### config.mk
export PLATFORM = ihp-sg13g2
export DESIGN_NAME = scan_scheduler
export DESIGN_NICKNAME = d
export VERILOG_FILES = /design/src/rtl/scan_scheduler.sv
export SDC_FILE = /design/constraint.sdc
export NUM_CORES = 1
export LEC_CHECK = 0
export ABC_AREA = 1
export BUFFER_PORTS_ARGS = -buffer_cell sg13g2_buf_4
export CORE_UTILIZATION = 30
export CTS_CLUSTER_DIAMETER = 60
export DETAILED_ROUTE_END_ITERATION = 10
export HOLD_SLACK_MARGIN = 0.1
export PLACE_DENSITY = 0.44
export SLEW_MARGIN = 20
export SYNTH_ARGS = -nofsm -noshare
export SYNTH_HDL_FRONTEND = slang
export SYNTH_SLANG_ARGS = --single-unit
export TNS_END_PERCENT = 1
### constraint.sdc
create_clock -name CLK -period 1.3 [get_ports CLK]
set_clock_uncertainty 0.05 [all_clocks]
set_input_delay 0.26 -clock CLK [delete_from_list [all_inputs] [get_ports CLK]]
set_output_delay 0.26 -clock CLK [all_outputs]
set_load 0.02 [all_outputs]
### src/rtl/scan_scheduler.sv
// Round-robin scheduler for the ARTAU radar scan: launches one scan at a time and tracks completion or timeout.
// Optional autonomous periodic scan requester is enabled by defining AUTO_SCAN_EN.
module scan_scheduler #(
  parameter int TIMEOUT     = 500,
  parameter int AUTO_PERIOD = 1000
) (
  input  logic       CLK,
  input  logic       RST,
  input  logic [2:0] req,
  input  logic [1:0] ARTAU_state,
  input  logic       emergency_landing_alert,
  output logic       scan_for_target,
  output logic [2:0] grant,
  output logic       scan_done,
  output logic       scan_timeout,
  output logic       busy,
  output logic [1:0] sched_state
);

  localparam int CW = $clog2(TIMEOUT);
  localparam logic [CW-1:0] TMO_LAST = CW'(TIMEOUT - 1);

  if (TIMEOUT < 4) begin : g_chk_timeout
    $error("scan_scheduler: TIMEOUT must be at least 4");
  end
  if (AUTO_PERIOD < 2) begin : g_chk_period
    $error("scan_scheduler: AUTO_PERIOD must be at least 2");
  end

  typedef enum logic [1:0] {
    IDLE       = 2'b00,
    LAUNCH     = 2'b01,
    WAIT_START = 2'b10,
    WAIT_END   = 2'b11
  } state_t;

  state_t        state_q, state_d;
  logic [CW-1:0] cnt_q, cnt_d;
  logic [1:0]    last_q, last_d;
  logic [2:0]    grant_q, grant_d;
  logic          launch_q, launch_d;
  logic          done_q, done_d;
  logic          tmo_q, tmo_d;
  logic          busy_q, busy_d;

  logic          rr_found;
  logic [1:0]    rr_winner;
  logic          auto_pending;
  logic          completion;

  function automatic logic [1:0] rr_pos(input logic [1:0] base, input int unsigned step);
    int unsigned s;
    s = (int'(base) + step) % 3;
    return s[1:0];
  endfunction

  // Search starts just after the last winner so every requester gets a turn.
  always_comb begin
    rr_found  = 1'b0;
    rr_winner = last_q;
    for (int unsigned k = 1; k <= 3; k++) begin
      if (!rr_found && req[rr_pos(last_q, k)]) begin
        rr_found  = 1'b1;
        rr_winner = rr_pos(last_q, k);
      end
    end
  end

`ifdef AUTO_SCAN_EN
  localparam int PW = $clog2(AUTO_PERIOD);
  localparam logic [PW-1:0] PERIOD_LAST = PW'(AUTO_PERIOD - 1);

  logic [PW-1:0] period_q, period_d;
  logic          auto_req_q, auto_req_d;
  logic          auto_take;

  assign auto_pending = auto_req_q;
  assign auto_take    = (state_q == IDLE) && !emergency_landing_alert && !rr_found && auto_req_q;

  // A new period tick takes precedence over clearing on launch.
  always_comb begin
    period_d   = (period_q == PERIOD_LAST) ? '0 : period_q + PW'(1);
    auto_req_d = auto_req_q;
    if (auto_take) begin
      auto_req_d = 1'b0;
    end
    if (period_q == PERIOD_LAST) begin
      auto_req_d = 1'b1;
    end
  end

  always_ff @(posedge CLK or posedge RST) begin
    if (RST) begin
      period_q   <= '0;
      auto_req_q <= 1'b0;
    end else begin
      period_q   <= period_d;
      auto_req_q <= auto_req_d;
    end
  end
`else
  assign auto_pending = 1'b0;
`endif

  assign completion = (state_q == WAIT_END) && (ARTAU_state == 2'b00);

  always_comb begin
    state_d  = state_q;
    cnt_d    = cnt_q;
    last_d   = last_q;
    grant_d  = grant_q;
    launch_d = 1'b0;
    done_d   = 1'b0;
    tmo_d    = 1'b0;
    case (state_q)
      IDLE: begin
        grant_d = 3'b000;
        if (!emergency_landing_alert) begin
          if (rr_found) begin
            state_d  = LAUNCH;
            grant_d  = 3'b001 << rr_winner;
            last_d   = rr_winner;
            launch_d = 1'b1;
            cnt_d    = '0;
          end else if (auto_pending) begin
            // Autonomous scans own no requester line, so grant stays zero.
            state_d  = LAUNCH;
            launch_d = 1'b1;
            cnt_d    = '0;
          end
        end
      end
      default: begin
        cnt_d = cnt_q + CW'(1);
        if (completion) begin
          state_d = IDLE;
          grant_d = 3'b000;
          done_d  = 1'b1;
        end else if (cnt_q == TMO_LAST) begin
          state_d = IDLE;
          grant_d = 3'b000;
          tmo_d   = 1'b1;
        end else if (state_q == LAUNCH) begin
          state_d = WAIT_START;
        end else if (state_q == WAIT_START && ARTAU_state != 2'b00) begin
          state_d = WAIT_END;
        end
      end
    endcase
    busy_d = (state_d != IDLE);
  end

  always_ff @(posedge CLK or posedge RST) begin
    if (RST) begin
      state_q  <= IDLE;
      cnt_q    <= '0;
      last_q   <= 2'd2;
      grant_q  <= 3'b000;
      launch_q <= 1'b0;
      done_q   <= 1'b0;
      tmo_q    <= 1'b0;
      busy_q   <= 1'b0;
    end else begin
      state_q  <= state_d;
      cnt_q    <= cnt_d;
      last_q   <= last_d;
      grant_q  <= grant_d;
      launch_q <= launch_d;
      done_q   <= done_d;
      tmo_q    <= tmo_d;
      busy_q   <= busy_d;
    end
  end

  assign scan_for_target = launch_q;
  assign grant           = grant_q;
  assign scan_done       = done_q;
  assign scan_timeout    = tmo_q;
  assign busy            = busy_q;
  assign sched_state     = state_q;

endmodule

# Word level (Yosys, flattened, before mapping)

Index checks and enable logic that the tools add are counted.
W data, S select, Z words.

Register bits: 20
Bits of input ports: 8
Output and inout bits: 9

$add $sub $neg: 4
Divide/modulo/power cells: 3
$lt $le $gt $ge: 3
Equal/unequal tests: 6
Shift-type cells: 1
Mux-type cells: 35
Bitwise logic cells: 1
Reductions and logical operators: 13

Operators by type and width:

| cell                    | count |
|---|---|
| $mod A32 B2 Y32 const B | 3 |
| $mux W9                 | 3 |
| $mux W2                 | 10 |
| $mux W3                 | 5 |
| $mux W1                 | 14 |
| $add A9 B1 Y9 const B   | 1 |
| $eq A9 B9 Y1 const B    | 1 |
| $lt A2 B3 Y1 const B    | 3 |
| $add A2 B2 Y3 const B   | 2 |
| $bmux W1 S2             | 3 |
| $eq A2 B2 Y1 const B    | 2 |
| $logic_and A1 B1 Y1     | 4 |
| $logic_not A2 Y1        | 2 |
| $ne A2 B2 Y1 const B    | 2 |
| $reduce_bool A2 Y1      | 2 |
| $add A2 B1 Y3 const B   | 1 |
| $reduce_and A3 Y1       | 1 |
| $reduce_bool A3 Y1      | 1 |
| $shl A1 B2 Y3 const A   | 1 |
| $eq A2 B1 Y1 const B    | 1 |
| $logic_not A1 Y1        | 2 |
| $reduce_and A2 Y1       | 1 |
| $not A1 Y1              | 1 |

# Logic depth before layout (Yosys ltp)

Gate-level depths: netlist of run 1.

Depth in word-level cells: 15
Mapped depth: 12

# Worst setup path before layout of run 1

No wires, ideal clock.

Path kind: register -> register
Start: register cnt_q[0]
End: register cnt_q[8]
Setup time: 0.122 ns
Arrival: 0.891 ns
Data required time: 1.128 ns
Setup slack: 0.237 ns
Cell stages (with the launch flop): 12
Cell sequence: dfrbpq_1 > nand3_1 > nor2_2 > inv_2 > nor2_1 > nand2_1 > nor2_2 > inv_1 > nor2_1 > nor2_1 > inv_1 > a21oi_1

Cells in the longest elaborated chain, start to end: 2

Ends and longest elaborated chain:

| item                   | line | source |
|---|---|---|
| from (decl)            | 38   | `logic [CW-1:0] cnt_q, cnt_d;` |
| from (signal assigned) | 165  | `cnt_q <= cnt_d;` |
| $add A9 B1 Y9          | 134  | `cnt_d = cnt_q + CW'(1);` |
| $mux W9                | 115  | `case (state_q)` |

No other way between the ends.
A chain may end at the register's enable or synchronous reset.

# Worst setup path after layout of run 1

Start: register last_q[1]
End: register grant_q[0] (netlist: grant[0])

Cells in the longest elaborated chain, start to end: 15

Ends and longest elaborated chain:

| item                          | line | source |
|---|---|---|
| from (decl)                   | 39   | `logic [1:0] last_q, last_d;` |
| from (signal assigned)        | 166  | `last_q <= last_d;` |
| $add A2 B1 Y3                 | 53   | `s = (int'(base) + step) % 3;` |
| $mod A32 B2 Y32               | 53   |  |
| $bmux W1 S2                   | 62   | `if (!rr_found && req[rr_pos(last_q, k)]) begin` |
| $mux W1 (implied by the code) | 62   |  |
| $mux W1                       | 62   |  |
| $logic_not A1 Y1              | 62   |  |
| $logic_and A1 B1 Y1           | 62   |  |
| $mux W1                       | 62   |  |
| $logic_not A1 Y1              | 62   |  |
| $logic_and A1 B1 Y1           | 62   |  |
| $mux W2                       | 62   |  |
| $shl A1 B2 Y3                 | 121  | `grant_d = 3'b001 << rr_winner;` |
| $mux W3 *                     | 119  | `if (rr_found) begin` |
| $mux W3 *                     | 118  | `if (!emergency_landing_alert) begin` |
| $mux W3 *                     | 115  |  |
| to (signal assigned)          | 167  | `grant_q <= grant_d;` |
| to (decl)                     | 40   | `logic [2:0] grant_q, grant_d;` |

Mark *: on every way between the ends. The rest lies on a longest branch, timed or not. The select of a mux whose other input is x is not followed.

==> impl_metrics.toml, run 1 <==
[power]
total_power_uw = 2260
internal_power_uw = 1580
power_density_nw_per_um2 = 967
seq_power_share = 0.543
leakage_uw = 0.261
combPwrFrac = 0.337
ir_drop_mv = 6.45
swShare = 0.299
clock_power_share = 0.119
power_switching_uw = 674

[worst_setup_path]
cp-start-kind = "flip-flop"
arrival_ns = 1.22
criticalPathCategory = "reg2reg"
slowest_stage = "dfrbpq_2"
cp_top_family = "simple AND/OR/NAND/NOR gates"
endpoint_kind = "flip-flop"
cp_max_fo = 6
cp_num_buf_inv = 2
worst_path_most_repeated_cell = "nand2_1"
crit_required_ns = 1.33
max_stage_delay_ns = 0.23
path_cells = "buf_1, nand3_1, buf_1, a21oi_1, nand2_1, nand3_1, nand2_2, nor2b_1, nand2_1, nand2_1"

[clock_network]
clock_latency_ns = 0.19
cts_buffer_depth = 2
hold_buffers = 0
cts_tree = "built"
numCtsBuffers = 5
clk_pin_slew_worst_paths_ns = 0.04
root_buffer = "buf_4"
htreeDepth = 2
cts_sinks = 20

[route]
drcViolationCount = 0
drt-pass1-iter-count = 4
drt_iter0_drc = 42
routedWlPerCell_um = 19.8
vias_per_cell = 5.68
vias = 971
drtAntennaViolNets = 0
postRouteWirelength_um = 3390

[cells_and_area]
final_cells = 171
final_cell_mix = "32 x nand2_1, 21 x buf_4, 18 x inv_1, 18 x dfrbpq_1, 16 x nor2_1"
nNetsFinal = 181
syn_to_final_growth_pct = 17.8
antennaDiodeCount = 0
final_common_cell = "nand2_1"
regArea_um2 = 983
fillCellCount = 437
drive_gt1_frac = 0.222
multi_input_area_um2 = 846
design_area_um2 = 2330

[floorplanning]
rows = 21
fp.dieArea_um2 = 13500
start_util = 0.310
die_x_um = 116
core_area_um2 = 6400
taps = 0
io_pins = 17
die_h_um = 116

[sta]
worst_pin_slew_ns = 0.181
drv_slew = 0
drv_fanout = 0
slew_headroom = 0.928
setup_viol = 0
fmax_mhz = 837
rsz0062_at_grt = "yes"
period_share = 0.919
post-route-min-period_ns = 1.19
timing.hold.ws_ns = 0.239
finalHoldViolCount = 0

[status]
status = "completed"

[global_routing]
grt_pass1_wl_um = 5570
grt_pass1_vias = 968
grt_max_degree = 9
antenna_found_initial = 0
grtUsageTotal = 0.0377
grt.overflow.total = 0

[synth]
ys_seq_elements = 20
yosysWarnings = 1
synthesis.nets = 149
seq_area_frac_synth = 0.495
synthCells = 141
syn_area_um2 = 1980
ys_types = 18
avgSynthCellArea_um2 = 14.1

[place]
routabilityCongestion = 0.491
hpwl_um = 2670
place_inst = 162
placedInstanceArea_um2 = 2220
numPortBuffers = 16

[job]
maxCapViolCount = 0

[hold_path]
hold_class = "in2reg"
registers in the layout, summed over array words and instances, names as in the netlist:
name,count
cnt_q,9
grant,3
last_q,2
sched_state,2
busy,1
scan_done,1
scan_for_target,1
scan_timeout,1
per-stage QoR:
stage	setup WS, ns	util	setup TNS [ns]
6_report	0.106	0.365	0
5_1_grt	-0.0216	0.365	-0.0435
4_1_cts	0.0646	0.359	0
3_5_place_dp	0.0838	0.347	0
3_3_place_gp	0.110	0.347	0
2_1_floorplan	0.237	-	0
worst min-delay path, cell delays in order:
cell	delay, ns
buf_4	0.06
nor2_1	0.04
and3_1	0.08
cells by family after synthesis:
family          count (synthesis)  synth area share
simple gates                   83             0.349
buf+inv                        22            0.0806
flops                          20             0.495
compound gates                 15            0.0687
xor+xnor                        1           0.00733
per-layer routing:
metal | vias up | track usage | wire, um | part of all wire
Metal1 | 523 | - | - | -
Metal2 | 431 | 0.0912 | 1790 | 0.53
Metal3 | 17 | 0.0624 | 1540 | 0.45
Metal4 | 0 | 0.000699 | 66 | 0.019
Metal5 | - | 0 | 0 | 0
repair_timing:
action	4_1_cts	5_1_grt
setup endpoints to repair	0	6
setup buffers	0	4
resized for setup	0	4
cell usage after synthesis:
cell      number  area share
dfrbpq_1      20        0.49
nor2b_1        2      0.0092
and3_1         1      0.0064
nand3b_1       2       0.013
a21oi_1        9       0.041
nand3_1       14       0.064
nand4_1        1      0.0055
xnor2_1        1      0.0073
nand2_2        3       0.016
inv_2          2      0.0073
nand2_1       33        0.12
nor2_1        16       0.059
buf_8          2       0.024
nor3_1         4       0.018
o21ai_1        6       0.027
nor2_2         5       0.027
inv_1         18       0.049
nand2b_1       2      0.0092
final timing paths:
check | slack [ns] | cells past startpoint | start | endpoint
setup / recovery | 0.11 | 10 | last_q[1]$_DFFE_PP1P_ | grant[0]$_DFFE_PP0P_
hold / removal | 0.24 | 3 | ARTAU_state[1] | scan_done$_DFF_PP0_
setup reg to reg | 0.11 | 10 | last_q[1]$_DFFE_PP1P_ | grant[0]$_DFFE_PP0P_
hold reg to reg | 0.25 | 1 | cnt_q[5]$_DFFE_PP0P_ | cnt_q[5]$_DFFE_PP0P_
max in group asynchronous | 0.64 | 3 | RST | cnt_q[4]$_DFFE_PP0P_
min in group asynchronous | 0.35 | 2 | RST | scan_for_target$_DFF_PP0_
final cells by class:
| type | count | area share |
|---|---|---|
| Multi-Input combinational cell | 99 | 0.362 |
| Timing Repair Buffer | 27 | 0.137 |
| Clock buffer | 5 | 0.0311 |
| Inverter | 20 | 0.0482 |
| Sequential cell | 20 | 0.421 |
power groups by stage:
stage               logic, uW  clock network, uW  registers [uW]
finish                    761                269            1230
global route              865                309            1250
CTS                       735                284            1220
detailed placement        732                  0            1230
global placement          732                  0            1220
floorplan                 577                  0            1220
Power figures use the tool's default switching activity.
==> run 2, diff against run 1 <==
- CORE_UTILIZATION: 30 -> 45
- PLACE_DENSITY: 0.44 -> 0.63
==> run 2 against run 1 <==
Against the previous run:
- sequential power is essentially flat
- sequential share of layout area shrank 0.93 points
- sequential cell count is the same
- combinational power grew 4.6%
- final cell count grew 6.4%
- design area grew 2.6%
- clock power shrank 25%
- setup slack lost 0.019 ns
- critical endpoint unchanged
==> impl_metrics.toml, run 2 (synthesis results as in run 1) <==
[cells_and_area]
nNetsFinal = 192
syn_to_final_growth_pct = 20.9
final_common_cell = "nand2_1"
antennaDiodeCount = 0
fillCellCount = 243
drive_gt1_frac = 0.198
top_register = "cnt_q"
regArea_um2 = 987
multi_input_area_um2 = 842
final_cell_mix = "33 x nand2_1, 21 x buf_1, 18 x inv_1"
final_cells = 182
largest_reg_flops = 9

[sta]
worst_pin_slew_ns = 0.218
post-route-min-period_ns = 1.21
drv_slew = 0
finalHoldViolCount = 0
period_share = 0.933
slew_headroom = 0.913
rsz0062_at_grt = "yes"
drv_fanout = 0
setup_tns_ns = 0
setup_viol = 0
fmax_mhz = 825

[clock_network]
hold_buffers = 0
cts_buffer_depth = 2
clk_pin_slew_worst_paths_ns = 0.06
root_buffer = "buf_2"
htreeDepth = 2
clock_latency_ns = 0.19
cts_sinks = 20
cts_tree = "built"
numCtsBuffers = 5

[route]
vias = 1032
routedWlPerCell_um = 19.2
drtAntennaViolNets = 0
postRouteWirelength_um = 3500
vias_per_cell = 5.67
drcViolationCount = 0
drt_iter0_drc = 41
drt-pass1-iter-count = 4

[worst_setup_path]
criticalPathCategory = "reg2reg"
crit-reg2reg-capture = "grant[0]$_DFFE_PP0P_"
critPathLaunch = "last_q[1]$_DFFE_PP1P_"
crit_required_ns = 1.33
cp-endpoint = "grant[0]$_DFFE_PP0P_"
r2r_slack_ns = 0.09
arrival_ns = 1.24
r2r-start = "last_q[1]$_DFFE_PP1P_"
cp-start-kind = "flip-flop"
cp_max_fo = 7
reg2regPathDepth = 10
endpoint_kind = "flip-flop"

[global_routing]
grt_pass1_vias = 944
grt_max_degree = 9
grtUsageTotal = 0.0492
grt_pass1_wl_um = 5640
antenna_found_initial = 0
grt.overflow.total = 0

[floorplanning]
io_pins = 17
die_x_um = 101
taps = 0
start_util = 0.469
die_h_um = 101
core_area_um2 = 4230
fp.dieArea_um2 = 10300
rows = 17

[place]
place_inst = 171
routabilityCongestion = 0.491
hpwl_um = 2820
numPortBuffers = 16

[job]
maxCapViolCount = 0

[power]
leakage_uw = 0.126
power_density_nw_per_um2 = 932
ir_drop_mv = 8.42

[hold_path]
hold_class = "in2reg"
hold-path-cell-count = 3

[status]
status = "completed"
-- run 2: changes by cell type in the layout (fill, tap and decap cells not counted), sizes merged --
cell,delta
buf,+11
-- run 2: how the worst min path moves through the flow --
stage                               startpoint              endpoint  slack [ns]
after floorplan           cnt_q[5]$_DFFE_PP0P_  cnt_q[5]$_DFFE_PP0P_        0.21
after global placement    cnt_q[5]$_DFFE_PP0P_  cnt_q[5]$_DFFE_PP0P_        0.23
after detailed placement  cnt_q[5]$_DFFE_PP0P_  cnt_q[5]$_DFFE_PP0P_        0.23
after CTS                       ARTAU_state[1]   scan_done$_DFF_PP0_        0.23
after global routing            ARTAU_state[1]   scan_done$_DFF_PP0_        0.23
final                           ARTAU_state[1]   scan_done$_DFF_PP0_        0.23
-- run 2: layout make-up --
class,count,area share
timing repair buffer,38,0.170
inverter,20,0.0470
sequential,20,0.412
clock buffer,5,0.0189
multi-input combinational,99,0.352
-- run 2: where the power goes --
group	internal, uW	switching, uW
Combinational	332	464
Sequential	1130	107
Clock	76.5	126
-- run 2: timing repair --
action	in CTS	in global routing
gates resized for setup	0	4
setup buffers	0	6
setup endpoints to repair	0	7
-- run 2: metrics by stage --
stage                     cell area, um2  utilization  hold slack, ns  worst slack, ns  total power, uW
final                               2400        0.567           0.232           0.0872             2230
after global routing                2400        0.567           0.226          -0.0435             2380
after detailed placement            2300        0.544           0.232         -0.00530             1980
after CTS                           2340        0.555           0.227           0.0361             2170
after floorplan                     1980            -           0.215            0.237             1800
after global placement              2280        0.541           0.226           0.0928             1950
-- run 2: worst max-delay path, stage by stage, from the launching register on --
cell	delay, ns
dfrbpq_2	0.24
xnor2_1	0.17
nor2_2	0.09
nor2_2	0.11
buf_1	0.09
nand2_1	0.06
nand2_1	0.05
nand3_1	0.11
nand2_2	0.06
nand2_1	0.05
nand2_1	0.03
-- run 2: routing by layer --
metal	track usage	wire [um]	share of wire
Metal2	0.143	1990	0.57
Metal3	0.0654	1340	0.38
Metal4	0	168	0.048
Metal5	0	0	0
==> run 3, diff against run 2 <==
- GPL_TIMING_DRIVEN: default -> 0
- SLEW_MARGIN: 20 -> default
- clock period: 1.3 -> 1.4 ns (I/O delays scaled with it)
==> run 3 against run 2 <==
Against the previous run:
- utilization is 0.94 points lower
- hold slack better by 0.013 ns
- maximum frequency decreased by 9.3%
- die area stayed put
- global-route usage shrank 0.25 points
- combinational power grew 3.5%
- clock-buffer cell count did not move
- first-iteration DRC count up 27%
==> impl_metrics.toml, run 3 (synthesis results as in run 1) <==
[status]
status = "completed"

[global_routing]
grt.overflow.total = 0
grtUsageTotal = 0.0467
grt_pass1_wl_um = 5350
antenna_found_initial = 0
grt_max_degree = 9
grt_pass1_vias = 908

[place]
hpwl_um = 2560
placedInstanceArea_um2 = 2260
numPortBuffers = 16
routabilityCongestion = 0.485

[power]
power_density_nw_per_um2 = 900
ir_drop_mv = 5.67
leakage_uw = 0.129

[hold_path]
hold_class = "reg2reg"
hold-path-cell-count = 1

[floorplanning]
io_pins = 17
die_x_um = 101
rows = 17
die_h_um = 101
start_util = 0.469
core_area_um2 = 4230
fp.dieArea_um2 = 10300
taps = 0

[route]
vias = 969
drt-pass1-iter-count = 4
drtAntennaViolNets = 0
postRouteWirelength_um = 3260
drt_iter0_drc = 52
vias_per_cell = 5.63
drcViolationCount = 0
routedWlPerCell_um = 18.9

[sta]
post-route-min-period_ns = 1.34
setup_tns_ns = 0
fmax_mhz = 748
finalHoldViolCount = 0
rsz0062_at_grt = "yes"
period_share = 0.955
drv_slew = 0
worst_pin_slew_ns = 0.232
drv_fanout = 0
slew_headroom = 0.908
setup_viol = 0

[clock_network]
cts_sinks = 20
numCtsBuffers = 5
root_buffer = "buf_2"
htreeDepth = 2
cts_buffer_depth = 2
clk_pin_slew_worst_paths_ns = 0.06
clock_latency_ns = 0.19
cts_tree = "built"

[worst_setup_path]
max_stage_delay_ns = 0.20
cp_max_fo = 8
reg2regPathDepth = 11
criticalPathCategory = "reg2reg"
path_cells = "buf_8, buf_4, xnor2_1, nor2_2, nor2_2, nand3_1, inv_1, nand2_1, nand2_2, nand2_2, o21ai_1"
cp-start-kind = "flip-flop"
slowest_stage = "dfrbpq_2"
endpoint_kind = "flip-flop"
arrival_ns = 1.35
crit_required_ns = 1.41

[job]
maxCapViolCount = 0

[cells_and_area]
nNetsFinal = 182
design_area_um2 = 2360
final_cell_mix = "32 x nand2_1, 19 x dfrbpq_1, 18 x inv_1, 18 x buf_4, 15 x nor2_1"
largest_reg_flops = 9
final_common_cell = "nand2_1"
top_register = "cnt_q"
syn_to_final_growth_pct = 18.9
antennaDiodeCount = 0
drive_gt1_frac = 0.221
fillCellCount = 250
run 3: cell count changes in the layout (fill, tap and decap cells not counted), sizes merged:
cell	previous run	this run
buf	43	33
run 3: routing by layer:
metal,global-route usage,vias to the layer above,wire (um)
Metal4,0,0,55
Metal3,0.0613,19,1290
Metal5,0,-,0
Metal2,0.137,423,1910
Metal1,-,527,-
run 3: where the power goes:
part	internal (uW)	total [uW]	switching, uW
clock network	71.0	185	113
logic	368	824	456
registers	1040	1110	73.8
run 3: path summary, 6_finish.rpt:
path | start | end | slack (ns)
worst max-delay path | last_q[0]$_DFFE_PP0P_ | last_q[0]$_DFFE_PP0P_ | 0.06
worst min-delay path | cnt_q[5]$_DFFE_PP0P_ | cnt_q[5]$_DFFE_PP0P_ | 0.24
worst max register to register | last_q[0]$_DFFE_PP0P_ | last_q[0]$_DFFE_PP0P_ | 0.06
max in group asynchronous | RST | cnt_q[2]$_DFFE_PP0P_ | 0.74
min in group asynchronous | RST | sched_state[1]$_DFF_PP0_ | 0.42
worst min register to register | cnt_q[5]$_DFFE_PP0P_ | cnt_q[5]$_DFFE_PP0P_ | 0.24
run 3: repair_timing:
action                                  CTS  global route
endpoints found under the setup margin    2             8
setup buffers                             4             0
pin swaps                                 2             1
hold buffers                              0             0
hold endpoints to repair                  0             0
resized for setup                         3             4
run 3: worst max-delay path: cells and delay by family, from the launching register on:
family / cells / cell delay (ns)
AND/OR/NAND/NOR: 6 / 0.51
buffers and inverters: 3 / 0.24
XOR/XNOR: 1 / 0.16
AO/OA/AOI/OAI: 1 / 0.04
flip-flops: 1 / 0.20
run 3: area by class of cell:
class	instances	area, um2	area share
Buffer	2	47.2	0.0200
Clock buffer	5	45.4	0.0193
Inverter	20	112	0.0478
Multi-Input combinational cell	99	849	0.361
Sequential cell	20	982	0.417
Timing Repair Buffer	26	319	0.136
run 3: metrics by stage:
step / setup WS [ns] / hold WS, ns / std cells / utilization / power, uW
3_3_place_gp: 0.116 / 0.228 / 157 / 0.524 / 1830
3_5_place_dp: 0.00722 / 0.232 / 163 / 0.534 / 1870
2_1_floorplan: 0.337 / 0.215 / 141 / - / 1670
4_1_cts: 0.0206 / 0.240 / 172 / 0.553 / 2110
5_1_grt: -0.0471 / 0.236 / 172 / 0.557 / 2250
6_report: 0.0625 / 0.244 / 172 / 0.557 / 2120
